$ cat src/rtl/pll_lock_supervisor.sv
// PLL lock supervisor: holds downstream logic in reset until the PLL is locked,
// stable, and its output frequency matches the divided reference within tolerance.
module pll_lock_supervisor #(
  parameter int unsigned STABLE_CYCLES = 1024,
  parameter int unsigned EXP_COUNT     = 32,
  parameter int unsigned TOL           = 2,
  parameter int unsigned GOOD_N        = 4
) (
  input  logic       clk_i,
  input  logic       rst_ni,
  input  logic       pll_lock_i,
  input  logic       ref_toggle_i,
  output logic       rst_out_no,
  output logic       ready_o,
  output logic       freq_err_o,
  output logic [7:0] meas_o,
  output logic [7:0] lock_loss_cnt_o
);

  localparam int unsigned SW = 16;
  localparam int unsigned MW = 8;
  localparam int unsigned GW = 8;

  localparam logic [SW-1:0] SETTLE_LAST  = SW'(STABLE_CYCLES - 1);
  localparam logic [MW-1:0] TIMEOUT_LAST = MW'(2 * EXP_COUNT - 1);
  localparam logic [MW-1:0] EXP_VAL      = MW'(EXP_COUNT);
  localparam logic [MW-1:0] TOL_VAL      = MW'(TOL);
  localparam logic [GW-1:0] GOOD_LAST    = GW'(GOOD_N - 1);

  typedef enum logic [2:0] {
    WAIT_LOCK = 3'd0,
    SETTLE    = 3'd1,
    CHECK     = 3'd2,
    RUN       = 3'd3,
    FAULT     = 3'd4
  } state_e;

  state_e        state_q, state_d;
  logic          lock_meta_q, lock_s_q;
  logic          ref_meta_q, ref_s_q, ref_d_q;
  logic [SW-1:0] settle_q, settle_d;
  logic [GW-1:0] good_q, good_d;
  logic          first_q, first_d;
  logic [MW-1:0] mcnt_q, mcnt_d;
  logic [MW-1:0] meas_q, meas_d;
  logic [MW-1:0] llc_q, llc_d;
  logic          freq_err_q, freq_err_d;
  logic          rst_out_q, ready_q;
  logic          run_d;

  logic          ref_edge_c, timeout_c, meas_evt_c, meas_good_c, discard_c;
  logic [MW-1:0] meas_new_c, diff_c;

  // Measurement event decode: an edge ends a period, a missing edge times out as 8'hFF
  always_comb begin
    ref_edge_c  = ref_s_q ^ ref_d_q;
    timeout_c   = !ref_edge_c && (mcnt_q == TIMEOUT_LAST);
    meas_evt_c  = ref_edge_c || timeout_c;
    meas_new_c  = ref_edge_c ? (mcnt_q + MW'(1)) : 8'hFF;
    diff_c      = (meas_new_c >= EXP_VAL) ? (meas_new_c - EXP_VAL) : (EXP_VAL - meas_new_c);
    meas_good_c = (diff_c <= TOL_VAL);
    discard_c   = (state_q == CHECK) && first_q && ref_edge_c;
  end

  // Next-state and datapath
  always_comb begin
    state_d    = state_q;
    settle_d   = settle_q;
    good_d     = good_q;
    first_d    = first_q;
    freq_err_d = freq_err_q;
    llc_d      = llc_q;
    mcnt_d     = meas_evt_c ? '0 : (mcnt_q + MW'(1));
    meas_d     = (meas_evt_c && !discard_c) ? meas_new_c : meas_q;

    case (state_q)
      WAIT_LOCK: begin
        if (lock_s_q) begin
          settle_d = '0;
          state_d  = SETTLE;
        end
      end
      SETTLE: begin
        if (!lock_s_q) begin
          state_d = WAIT_LOCK;
        end else if (settle_q == SETTLE_LAST) begin
          state_d = CHECK;
          first_d = 1'b1;
          good_d  = '0;
        end else begin
          settle_d = settle_q + SW'(1);
        end
      end
      CHECK: begin
        if (!lock_s_q) begin
          state_d = WAIT_LOCK;
        end else if (meas_evt_c) begin
          if (discard_c) begin
            first_d = 1'b0;
          end else if (!meas_good_c) begin
            good_d     = '0;
            settle_d   = '0;
            freq_err_d = 1'b1;
            state_d    = FAULT;
          end else if (good_q == GOOD_LAST) begin
            good_d  = '0;
            state_d = RUN;
          end else begin
            good_d = good_q + GW'(1);
          end
        end
      end
      RUN: begin
        // Lock loss outranks a simultaneous bad measurement
        if (!lock_s_q) begin
          state_d = WAIT_LOCK;
          if (llc_q != 8'hFF) llc_d = llc_q + MW'(1);
        end else if (meas_evt_c && !meas_good_c) begin
          settle_d   = '0;
          freq_err_d = 1'b1;
          state_d    = FAULT;
        end
      end
      FAULT: begin
        if (!lock_s_q) begin
          state_d = WAIT_LOCK;
        end else if (settle_q == SETTLE_LAST) begin
          state_d = CHECK;
          first_d = 1'b1;
          good_d  = '0;
        end else begin
          settle_d = settle_q + SW'(1);
        end
      end
      default: state_d = WAIT_LOCK;
    endcase

    run_d = (state_d == RUN);
  end

  always_ff @(posedge clk_i or negedge rst_ni) begin
    if (!rst_ni) begin
      state_q     <= WAIT_LOCK;
      lock_meta_q <= 1'b0;
      lock_s_q    <= 1'b0;
      ref_meta_q  <= 1'b0;
      ref_s_q     <= 1'b0;
      ref_d_q     <= 1'b0;
      settle_q    <= '0;
      good_q      <= '0;
      first_q     <= 1'b0;
      mcnt_q      <= '0;
      meas_q      <= '0;
      llc_q       <= '0;
      freq_err_q  <= 1'b0;
      rst_out_q   <= 1'b0;
      ready_q     <= 1'b0;
    end else begin
      state_q     <= state_d;
      lock_meta_q <= pll_lock_i;
      lock_s_q    <= lock_meta_q;
      ref_meta_q  <= ref_toggle_i;
      ref_s_q     <= ref_meta_q;
      ref_d_q     <= ref_s_q;
      settle_q    <= settle_d;
      good_q      <= good_d;
      first_q     <= first_d;
      mcnt_q      <= mcnt_d;
      meas_q      <= meas_d;
      llc_q       <= llc_d;
      freq_err_q  <= freq_err_d;
      rst_out_q   <= run_d;
      ready_q     <= run_d;
    end
  end

  assign rst_out_no      = rst_out_q;
  assign ready_o         = ready_q;
  assign freq_err_o      = freq_err_q;
  assign meas_o          = meas_q;
  assign lock_loss_cnt_o = llc_q;

endmodule
$ cat config.mk
export PLATFORM = asap7
export DESIGN_NAME = pll_lock_supervisor
export DESIGN_NICKNAME = d
export VERILOG_FILES = /design/src/rtl/pll_lock_supervisor.sv
export SDC_FILE = /design/constraint.sdc
export NUM_CORES = 1
export LEC_CHECK = 0
export BUFFER_PORTS_ARGS = -buffer_cell BUFx4_ASAP7_75t_R
export CELL_PAD_IN_SITES_DETAIL_PLACEMENT = 0
export CELL_PAD_IN_SITES_GLOBAL_PLACEMENT = 1
export CORE_MARGIN = 1
export CORE_UTILIZATION = 30
export CORNER = TC
export CTS_CLUSTER_DIAMETER = 10
export CTS_CLUSTER_SIZE = 40
export DETAILED_ROUTE_END_ITERATION = 8
export PLACE_DENSITY_LB_ADDON = 0.1
export SYNTH_ARGS = -nofsm -noshare
export SYNTH_HDL_FRONTEND = slang
export SYNTH_SLANG_ARGS = --single-unit
$ cat constraint.sdc
# times in ps, capacitances in fF
create_clock -name clk_i -period 330 [get_ports clk_i]
set_input_delay 66 -clock clk_i [delete_from_list [all_inputs] [get_ports clk_i]]
set_output_delay 66 -clock clk_i [all_outputs]
set_load 0.5 [all_outputs]
Word-level counts from Yosys, hierarchy flattened
Cells that the tools add are included.

Add/subtract/negate cells: 6. Shift operators: 0. Multiply operators: 0. Magnitude comparators: 2. Divide/modulo/power cells: 0. Mux-type cells: 45. Reduce and logical (&&, ||, !) cells: 19. Bitwise logic cells: 2. Eq/ne operators: 20.

Operators by type and width (number): $mux 16 (9); $mux 8 (10); $pmux 16 s4 (1); $mux 3 (10); $add 8x1->8 const B (3); $ne 2x2->1 const B (9); $add 16x1->16 const B (1); $eq 16x10->1 const B (1); $pmux 8 s2 (1); $pmux 3 s4 (1); $reduce_and 6->1 (2); $mux 1 (11); $reduce_and 10->1 (1); $eq 3x2->1 const B (3); $eq 8x2->1 const B (1); $eq 8x6->1 const B (1); $ge 8x6->1 const B (1); $le 8x2->1 const B (1); $ne 8x8->1 const B (1); $sub 6x8->8 const A (1); $sub 8x6->8 const B (1); $reduce_and 7->1 (1); $logic_and 1x1->1 (5); $ne 2x1->1 const B (2); 12 further kinds (16).

Register bits after elaboration: 59. Memories: 0. Latch bits: 0. Bits in writable memories: 0. Bits in read-only memories: 0. Input bits: 4. Output and inout bits: 19. Word-level logic and storage cells: 108.

Logic depth before layout (Yosys ltp)
Gate-level depths: netlist of run 1.

Depth in word-level cells: 11. Depth in mapped cells: 8.

Worst setup path before layout of run 1
Ideal clock, no wire load.

Path kind: register to register. Start point: reg mcnt_q[1]. End point: reg good_q[6]. Stages on the path, launching flop included: 8. Data required time: 310.3 ps. Slack: -15.5 ps. Arrival time: 325.8 ps. Setup time: 19.7 ps. Cell sequence: DFFASRHQNx1 OR5x1 OA31x2 OA33x2 AO21x2 BUFx4f OAI21x1 AND3x2.

Word-level cells in the longest chain between the ends: 10. Elaborated cells on any way between the ends: 17.

RTL lines: start, declared (RTL line 44) `logic [MW-1:0] mcnt_q, mcnt_d;`; start signal, assigned (RTL line 168) `mcnt_q <= mcnt_d;`; $add 8x1->8 (RTL line 59) `meas_new_c = ref_edge_c ? (mcnt_q + MW'(1)) : 8'hFF;`; $mux 8 (RTL line 59); $sub 6x8->8 (tied with other cells) (RTL line 60) `diff_c = (meas_new_c >= EXP_VAL) ? (meas_new_c - EXP_VAL) : (EXP_VAL - meas_new_c);`; $mux 8 (RTL line 60); $le 8x2->1 (RTL line 61) `meas_good_c = (diff_c <= TOL_VAL);`; $mux 8 (RTL line 100) `end else if (!meas_good_c) begin`; $mux 8 (RTL line 98) `if (discard_c) begin`; $mux 8 (RTL line 97) `end else if (meas_evt_c) begin`; $mux 8 (RTL line 95) `if (!lock_s_q) begin`; $pmux 8 s2 (RTL line 76) `case (state_q)`; end signal, assigned (RTL line 166) `good_q <= good_d;`; end, declared (RTL line 42) `logic [GW-1:0] good_q, good_d;`.

Several ways; a longest one is shown, not always the timed one. The select of a mux whose other input is x is not followed. A chain may end at the register's enable or synchronous reset.

Worst setup path after layout of run 1
Start point: reg mcnt_q[4]. End point: reg good_q[3].

Same word-level chain as after synthesis.

==> impl_metrics.env, run 1 <==
export IMPL_status="finished clean"
export IMPL_core_um2=163.1
export IMPL_async_flop_share=1.000
export IMPL_placed_area_um2=60.10
export IMPL_netlist_cell_type_count=39
export IMPL_num_rows=47
export IMPL_arrival_ps=371
export IMPL_io_pins=23
export IMPL_setup_viol=0
export IMPL_grt_remaining_overflow=0
export IMPL_track_usage=0.05768
export IMPL_gp_congestion=0.5167
export IMPL_yosysTopAreaCellShare=0.4468
export IMPL_worstPathMaxFanout=8
export IMPL_max_clock_freq_ghz=3.079
export IMPL_numCtsBuffers=9
export IMPL_io_buffer_count=22
export IMPL_clock_skew_final_ps=4.415
export IMPL_drv_cap=0
export IMPL_avgViaCountPerCell=6.299
export IMPL_n_antenna_cell=0
export IMPL_slew_violations=0
export IMPL_drc=0
export IMPL_timing_setup_critical_path_class="reg -> reg"
export IMPL_p_per_area_nw_per_um2=6194
export IMPL_ys_top_cells_by_area="DFFASRHQNx1, OR3x1, INVx1, XNOR2x2, AO21x1"
export IMPL_period_share=0.9842
export IMPL_clock_sinks=59
export IMPL_final_area_um2=62.77
export IMPL_floorplan_die_area_um2=222.5
export IMPL_leakage_nw=50.72
export IMPL_hpwl_um=732.4
export IMPL_end_kind="flop"
export IMPL_preCtsSetupSlack_ps=-15.67
export IMPL_grt_max_degree=60
export IMPL_wl_per_cell_um=1.755
export IMPL_grt_pass1_vias=3272
export IMPL_ys_ff_latch=59
export IMPL_cts_tree="built"
export IMPL_wl_um=1011
export IMPL_antenna_left=0
export IMPL_clkSlewWorstSetupHoldPaths_ps=22
export IMPL_startpoint_type="flop"
export IMPL_n_fill_cell=872
export IMPL_cts_hold_buf=0
export IMPL_final_hold_viol_count=0
export IMPL_grt_pass1_wl_um=1638
export IMPL_worst_pin_slew_ps=153.2
export IMPL_max_slew_margin=0.5212
export IMPL_ys_seq_area_frac=0.4468
export IMPL_synth_area_um2=50.05
export IMPL_root_buffer="BUFx4"
export IMPL_die_h_um=14.92
export IMPL_rsz0062_at_grt="true"
export IMPL_ir_worst_vdd_v=0.001801
export IMPL_drive_gt1_frac=0.3278
export IMPL_period_minus_slack_ps=324.8
export IMPL_drt_iter0_drc=60
export IMPL_clock_latency_ps=63
export IMPL_cp_required_ps=376
export IMPL_finish_net_count=481
export IMPL_synth_top_area_cell="DFFASRHQNx1"
export IMPL_area_growth_pct=25.40
export IMPL_synth_cells=353
export IMPL_htreeDepth=3
export IMPL_hp_class="in -> reg"
export IMPL_initial_core_util=0.3069
export IMPL_vias=3628
export IMPL_clock_path_buffers=2
export IMPL_syn_avg_cell_area_um2=0.1418
export IMPL_die_w_um=14.92
export IMPL_ys_warn_count=1
export IMPL_synth_flop_cell="DFFASRHQNx1"
export IMPL_firstDrtPassIters=3
export IMPL_fin_ws_ps=5.222
==> routing by layer <==
metal | vias to the layer above | track usage | routed length (µm)
M2 | 2055 | 0.1424 | 456
M7 | - | 0 | 0
M5 | 0 | 0.02337 | 29
M3 | 145 | 0.1026 | 471
M4 | 26 | 0.01615 | 52
M1 | 1402 | - | -
M6 | 0 | 0 | 0
==> cell families (layout without fill, tap and decap cells) <==
family / Yosys count / after routing / synth area share
buffers and inverters: 71 / 142 / 0.07457
other: 1 / 59 / 0.0008739
xor gates and xnor gates: 15 / 15 / 0.04806
AOI/OAI and AO/OA: 75 / 75 / 0.1759
and+or+nand+nor: 132 / 132 / 0.2537
DFF: 59 / 59 / 0.4468
==> cell usage in the layout, fill, tap and decap left out, types with 3 or more instances in the layout <==
cell type    count
BUFx6f           7
OAI22x1          3
TIEHIx1         59
AND2x2          16
NOR2x1          16
AO21x2           3
AND5x1           5
OA211x2          5
OR3x1           33
OR4x1            7
BUFx4           31
OR2x2            9
DFFASRHQNx1     59
AND4x1           8
XNOR2x2         10
AOI211x1         3
AOI21x1          7
OR5x1            5
INVx1           57
XOR2x2           5
OAI21x1         12
OA21x2          13
AO21x1          18
BUFx3           39
AND3x1          15
AO32x1           3
NAND2x1          8
==> final timing paths <==
kind	startpoint	end	slack [ps]	depth (start not counted)
min in group asynchronous	rst_ni	meas_o[0]$_DFFE_PN0P_	25	1
hold reg to reg	lock_meta_q$_DFF_PN0_	lock_s_q$_DFF_PN0_	47	1
hold / removal	pll_lock_i	lock_meta_q$_DFF_PN0_	9	1
max in group asynchronous	rst_ni	settle_q[1]$_DFFE_PN0P_	262	1
setup reg to reg	mcnt_q[4]$_DFF_PN0_	good_q[3]$_DFFE_PN0P_	5	7
setup / recovery	mcnt_q[4]$_DFF_PN0_	good_q[3]$_DFFE_PN0P_	5	7
==> Yosys cell counts, drive strengths merged, types with 5 or more instances <==
library cell,instances
DFFASRHQN,59
OR4,8
BUF,14
AND5,6
OA211,5
XOR2,5
AND3,16
OR2,10
XNOR2,10
OAI21,12
NOR2,16
AO21,21
OR3,33
AND2,16
OA21,13
AOI21,7
INV,57
OR5,5
AND4,9
NAND2,8
==> through the flow <==
stage	power (W)	hold slack [ps]	TNS [ps]	utilization	std cells
final	0.0003888	8.576	0	0.3849	576
after global routing	0.0004063	1.753	-20.07	0.3849	576
after CTS	0.0003925	5.524	0	0.3802	569
after detailed placement	0.0002247	47.63	-169.6	0.3685	551
after global placement	0.0002248	47.10	-51.20	0.3685	551
after floorplan	0.0002010	44.84	-57.07	-	411
==> area by class of cell <==
| type | count | area, µm² | share of cell area |
|---|---|---|---|
| Sequential cell | 59 | 22.37 | 0.3563 |
| Inverter | 57 | 2.493 | 0.03972 |
| Clock inverter | 5 | 0.4228 | 0.006736 |
| Multi-Input combinational cell | 222 | 24.07 | 0.3835 |
| Tie cell | 59 | 2.581 | 0.04111 |
| Clock buffer | 11 | 1.298 | 0.02067 |
| Tap cell | 94 | 2.741 | 0.04367 |
| Timing Repair Buffer | 69 | 6.794 | 0.1082 |
==> power by group <==
group	total, W	switching [W]	internal [W]
Combinational	0.0000751	0.0000387	0.0000364
Sequential	0.000148	0.00000552	0.000142
Clock	0.000166	0.0000873	0.0000786
==> registers in the layout, summed over array words and instances, names as in the netlist <==
signal           cells
settle_q            16
lock_s_q             1
mcnt_q               8
ref_s_q              1
ref_d_q              1
ref_meta_q           1
ready_o              1
state_q              3
freq_err_o           1
lock_meta_q          1
good_q               8
first_q              1
meas_o               8
lock_loss_cnt_o      8
==> worst max-delay path, cell delays in order, from the launching register on <==
cell	delay, ps
DFFASRHQNx1	65
OR5x1	61
OA31x2	35
OA33x2	44
AO21x2	35
BUFx6f	25
OAI21x1	12
OA211x2	28
==> timing repair <==
item                                    in CTS  in global routing
endpoints found under the hold margin        0                  0
resized for setup                            1                  2
pin swaps                                    1                  9
setup buffers                                2                  7
endpoints found under the setup margin      17                 14
cloned                                       0                  0
Power figures use the tool's default switching activity.
==> run 2: changes to the inputs <==
MAX_ROUTING_LAYER = M5   (was not set)
REMOVE_ABC_BUFFERS = 1   (was not set)
TNS_END_PERCENT = 30   (was not set)
==> impl_metrics.env, run 2 (synthesis results as in run 1) <==
export IMPL_end_kind="flop"
export IMPL_dpl_cell_count=548
export IMPL_clock_sinks=59
export IMPL_cts_tree="built"
export IMPL_vias=3484
export IMPL_final_cell_mix="DFFASRHQNx1, TIEHIx1, INVx1"
export IMPL_clock_skew_final_ps=4.740
export IMPL_top_register="settle_q"
export IMPL_io_buffer_count=22
export IMPL_floorplan_die_area_um2=222.5
export IMPL_wl_um=963
export IMPL_finish_net_count=474
export IMPL_root_buffer="BUFx4"
export IMPL_leakage_nw=48.74
export IMPL_worstPathMaxFanout=6
export IMPL_power_w=0.0003841
export IMPL_drc=0
export IMPL_status="finished clean"
export IMPL_antenna_left=0
export IMPL_final_area_um2=61.94
export IMPL_drive_gt1_frac=0.3116
export IMPL_io_pins=23
export IMPL_p_per_area_nw_per_um2=6202
export IMPL_die_w_um=14.92
export IMPL_drv_cap=0
export IMPL_grt_remaining_overflow=0
export IMPL_avgViaCountPerCell=6.123
export IMPL_drt_iter0_drc=66
export IMPL_numCtsBuffers=9
export IMPL_htreeDepth=3
export IMPL_n_fill_cell=841
export IMPL_setup_viol=0
export IMPL_arrival_ps=381
export IMPL_gp_congestion=0.5454
export IMPL_wl_per_cell_um=1.692
export IMPL_period_share=0.9761
export IMPL_area_growth_pct=23.74
export IMPL_cp_startpoint="mcnt_q[4]$_DFF_PN0_"
export IMPL_worstHoldStart="ref_toggle_i"
export IMPL_period_minus_slack_ps=322.1
export IMPL_track_usage=0.07126
export IMPL_hpwl_um=707.8
export IMPL_firstDrtPassIters=3
export IMPL_max_slew_margin=0.5302
export IMPL_cts_hold_buf=0
export IMPL_startpoint_type="flop"
export IMPL_rr_startpoint="mcnt_q[4]$_DFF_PN0_"
export IMPL_core_um2=163.1
export IMPL_grt_pass1_vias=3215
export IMPL_initial_core_util=0.3069
export IMPL_clock_latency_ps=64
export IMPL_placed_area_um2=59.57
export IMPL_hp_class="in -> reg"
export IMPL_routed_wl_m3_um=436
export IMPL_grt_pass1_wl_um=1560
export IMPL_timing_setup_critical_path_class="reg -> reg"
export IMPL_max_clock_freq_ghz=3.104
export IMPL_dr_wl_m4_um=45
export IMPL_largest_reg_flops=16
export IMPL_worst_pin_slew_ps=150.3
export IMPL_final_hold_viol_count=0
export IMPL_tns_ps=0
export IMPL_cp_required_ps=389
export IMPL_top_layer_used="M5"
export IMPL_fin_cells=569
export IMPL_slew_violations=0
export IMPL_wl_m2_um=453
export IMPL_num_rows=47
export IMPL_clkSlewWorstSetupHoldPaths_ps=23
export IMPL_ir_worst_vdd_v=0.001540
export IMPL_n_antenna_cell=0
export IMPL_die_h_um=14.92
export IMPL_grt_max_degree=60
export IMPL_clock_path_buffers=2
## run 2: changes by cell type in the layout (fill, tap and decap cells not counted)
| cell | before | now |
|---|---|---|
| BUFx8 | 1 | 0 |
| OR4x1 | 7 | 8 |
| BUFx3 | 39 | 36 |
| INVx3 | 2 | 1 |
| INVx5 | 1 | 2 |
| AND4x2 | 1 | 0 |
| BUFx6f | 7 | 3 |
| OR4x2 | 1 | 0 |
| AND4x1 | 8 | 9 |
| NOR3x2 | 1 | 0 |
| CKINVDCx5p33 | 0 | 1 |
| NOR3x1 | 2 | 3 |
## run 2: cell type report
cell class	instances	area [µm²]	share of cell area
Clock buffer	10	1.123	0.01813
Clock inverter	6	0.7727	0.01248
Inverter	57	2.493	0.04025
Multi-Input combinational cell	222	23.91	0.3861
Sequential cell	59	22.37	0.3611
Tap cell	94	2.741	0.04426
Tie cell	59	2.581	0.04167
Timing Repair Buffer	62	5.949	0.09605
## run 2: where the power goes
part           switching (W)  internal [W]  leakage [nW]  total [W]
combinational      0.0000380     0.0000353          37.8  0.0000734
sequential        0.00000553      0.000142          8.88   0.000148
clock              0.0000916     0.0000715          2.06   0.000163
total               0.000135      0.000249          48.7   0.000384
## run 2: metal layers
metal  track usage  vias up
M3         0.09718      107
M1               -     1389
M5         0.02283        0
M2          0.1341     1967
M6               -        0
M4         0.01632       21
M7               -        -
## run 2: path summary, 6_finish.rpt
path,end,slack (ps),depth (start not counted)
min in group asynchronous,mcnt_q[7]$_DFF_PN0_,23,1
hold reg to reg,lock_s_q$_DFF_PN0_,47,1
max in group asynchronous,freq_err_o$_DFFE_PN0P_,263,1
setup / recovery,good_q[7]$_DFFE_PN0P_,8,7
hold / removal,ref_meta_q$_DFF_PN0_,8,1
setup reg to reg,good_q[7]$_DFFE_PN0P_,8,7
## run 2: through the flow
step                  util  setup WS, ps  hold slack (ps)
floorplan                -        -26.71            44.84
global placement    0.3653         8.094            48.31
detailed placement  0.3653         5.628            48.09
CTS                 0.3769        0.2650            4.483
global route        0.3798       -0.5333           0.7832
finish              0.3798         7.884            7.698
## run 2: worst max-delay path, stage by stage, from the launching register on
cell and delay, ps:
DFFASRHQNx1 64, OR5x1 60, OA31x2 34, OA33x2 44
AO21x2 35, BUFx3 24, OR4x1 37, AND3x1 18
## run 2: repair_timing
item | CTS | global route
setup buffers | 0 | 5
setup endpoints to repair | 0 | 7
gates resized for setup | 0 | 1
==> run 3: changes to the inputs <==
ABC_AREA = 1   (was not set)
CELL_PAD_IN_SITES_DETAIL_PLACEMENT = not set   (was 0)
CELL_PAD_IN_SITES_GLOBAL_PLACEMENT = not set   (was 1)
PLACE_DENSITY_LB_ADDON = not set   (was 0.1)
==> impl_metrics.env, run 3 <==
export IMPL_crit_path_cell_trace="NOR2x2 -> NAND3x1 -> XOR2x2 -> NOR2x1 -> NOR2x1 -> NAND3x1 -> BUFx3 -> NOR2x1 -> BUFx6f -> NAND2x1 -> OAI21x1"
export IMPL_ys_top_cells_by_area="DFFASRHQNx1, OAI21x1, NOR2x1, NAND2x1, INVx1"
export IMPL_cp_required_ps=373
export IMPL_num_rows=50
export IMPL_end_kind="flop"
export IMPL_ir_worst_vdd_v=0.001665
export IMPL_rsz0062_at_grt="true"
export IMPL_routed_wl_m3_um=466
export IMPL_drt_iter0_drc=51
export IMPL_violations="negative setup slack"
export IMPL_power_w=0.0004019
export IMPL_startpoint_type="flop"
export IMPL_grt_remaining_overflow=0
export IMPL_clock_skew_final_ps=3.594
export IMPL_grt_max_degree=60
export IMPL_setup_viol=23
export IMPL_final_common_cell="INVx1"
export IMPL_vias=3741
export IMPL_gp_congestion=0.5735
export IMPL_drc=0
export IMPL_synth_cells=415
export IMPL_initial_core_util=0.3025
export IMPL_top_register="settle_q"
export IMPL_leakage_nw=58.03
export IMPL_worst_pin_slew_ps=142.6
export IMPL_core_um2=183.0
export IMPL_grt_pass1_wl_um=1670
export IMPL_track_usage=0.06739
export IMPL_io_buffer_count=22
export IMPL_largest_reg_flops=16
export IMPL_period_minus_slack_ps=334.0
export IMPL_clock_latency_ps=61
export IMPL_hpwl_um=733
export IMPL_ys_ff_latch=59
export IMPL_wl_m2_um=409
export IMPL_top_layer_used="M5"
export IMPL_synth_area_um2=55.35
export IMPL_netlist_top_cells_count="INVx1, DFFASRHQNx1, OAI21x1, NOR2x1, NAND2x1"
export IMPL_max_clock_freq_ghz=2.994
export IMPL_crit_family="simple AND/OR/NAND/NOR gates"
export IMPL_dpl_cell_count=648
export IMPL_firstDrtPassIters=2
export IMPL_final_cell_mix="INVx1, DFFASRHQNx1, TIEHIx1"
export IMPL_netlist_cell_type_count=28
export IMPL_clock_sinks=59
export IMPL_fin_ws_ps=-4.010
export IMPL_async_flop_share=1.000
export IMPL_wl_um=946
export IMPL_holdWs_ps=11.03
export IMPL_die_h_um=15.58
export IMPL_timing_setup_critical_path_class="reg -> reg"
export IMPL_final_hold_viol_count=0
export IMPL_post_synth_top_count_cell="INVx1"
export IMPL_avgViaCountPerCell=5.609
export IMPL_cts_tree="built"
export IMPL_crit_top_cell="NOR2x1"
export IMPL_clock_path_buffers=2
export IMPL_wl_per_cell_um=1.418
export IMPL_syn_avg_cell_area_um2=0.1334
export IMPL_crit_slowest_cell="DFFASRHQNx1"
export IMPL_floorplan_die_area_um2=242.8
export IMPL_root_buffer="BUFx4"
export IMPL_arrival_ps=377
export IMPL_ys_seq_area_frac=0.4041
export IMPL_slew_violations=0
export IMPL_hp_class="in -> reg"
export IMPL_synth_flop_cell="DFFASRHQNx1"
export IMPL_max_slew_margin=0.5545
export IMPL_worstPathMaxFanout=7
export IMPL_ys_warn_count=1
export IMPL_grt_pass1_vias=3692
export IMPL_fin_cells=667
export IMPL_htreeDepth=3
export IMPL_die_w_um=15.58
export IMPL_n_antenna_cell=0
export IMPL_path_buf_inv=2
export IMPL_status="complete, but fails checks"
export IMPL_fin_util=0.3841
export IMPL_period_share=1.012
export IMPL_io_pins=23
export IMPL_finish_net_count=567
export IMPL_drive_gt1_frac=0.2663
export IMPL_area_growth_pct=26.98
export IMPL_clkSlewWorstSetupHoldPaths_ps=20
export IMPL_drv_cap=0
export IMPL_dr_wl_m4_um=51
export IMPL_yosysTopAreaCellShare=0.4041
export IMPL_numCtsBuffers=9
export IMPL_p_per_area_nw_per_um2=5718
export IMPL_antenna_left=0
export IMPL_synth_top_area_cell="DFFASRHQNx1"
export IMPL_cp_slowest_stage_delay_ps=72
==> run 3: changes by cell type after synthesis, sizes merged, moves of 10 or more <==
cell / previous run / this run
INV: 57 / 78
NAND2: 8 / 47
XOR2: 5 / 17
OR2: 10 / 0
OAI21: 12 / 54
NOR2: 16 / 49
OR3: 33 / 9
==> run 3: worst register-to-register path, stage by stage (launching register included) <==
cell	delay [ps]
DFFASRHQNx1	72
NOR2x2	29
NAND3x1	27
XOR2x2	46
NOR2x1	15
NOR2x1	21
NAND3x1	18
BUFx3	25
NOR2x1	13
BUFx6f	23
NAND2x1	14
OAI21x1	13
==> run 3: repair_timing <==
action / 4_1_cts / 5_1_grt
pin swaps: 13 / 6
resized for setup: 1 / 2
endpoints found under the setup margin: 23 / 30
hold buffers: 0 / 0
setup buffers: 2 / 2
==> run 3: cell type report <==
cell class                 count  area [µm²]
clock buffer                  14       1.618
multi-input combinational    269       28.82
tap                          100       2.916
clock inverter                 1     0.07290
inverter                      78       3.499
timing repair buffer          87       8.398
fill                         907       112.7
sequential                    59       22.37
tie                           59       2.581
==> run 3: path summary, 6_finish.rpt <==
path / start / to / slack [ps] / depth (start not counted)
worst min register to register: lock_meta_q$_DFF_PN0_ / lock_s_q$_DFF_PN0_ / 46 / 1
min in group asynchronous: rst_ni / lock_loss_cnt_o[3]$_DFFE_PN0P_ / 29 / 1
worst max-delay path: mcnt_q[1]$_DFF_PN0_ / good_q[2]$_DFFE_PN0P_ / -4 / 11
worst min-delay path: ref_toggle_i / ref_meta_q$_DFF_PN0_ / 11 / 1
max in group asynchronous: rst_ni / lock_meta_q$_DFF_PN0_ / 265 / 1
worst max register to register: mcnt_q[1]$_DFF_PN0_ / good_q[2]$_DFFE_PN0P_ / -4 / 11
==> run 3: report_power, final <==
part           switching (W)  internal [W]
Combinational      0.0000468     0.0000418
Clock              0.0000736     0.0000885
Sequential        0.00000703      0.000144
==> run 3: per-layer routing <==
layer  global-route usage  vias up
M5                0.01624        0
M1                      -     1544
M2                 0.1185     2102
M4                0.01852       21
M6                      -        0
M3                 0.1003       74
M7                      -        -
==> run 3: through the flow <==
step	worst slack, ps	area, µm²	setup TNS, ps
floorplan	-87.69	57.10	-1892
global placement	-3.343	68.06	-48.88
detailed placement	-6.558	68.06	-102.0
CTS	-2.657	69.98	-33.22
global route	-16.34	70.28	-346.5
finish	-4.010	70.28	-42.14
==> run 3: cells by family (layout without fill, tap and decap cells) <==
group | count (synthesis) | count (layout) | synth area share
buf+inv | 86 | 180 | 0.07745
other cells | 1 | 59 | 0.0007903
simple gates | 147 | 147 | 0.2587
xor+xnor | 18 | 18 | 0.05269
compound gates | 104 | 104 | 0.2063
flops | 59 | 59 | 0.4041
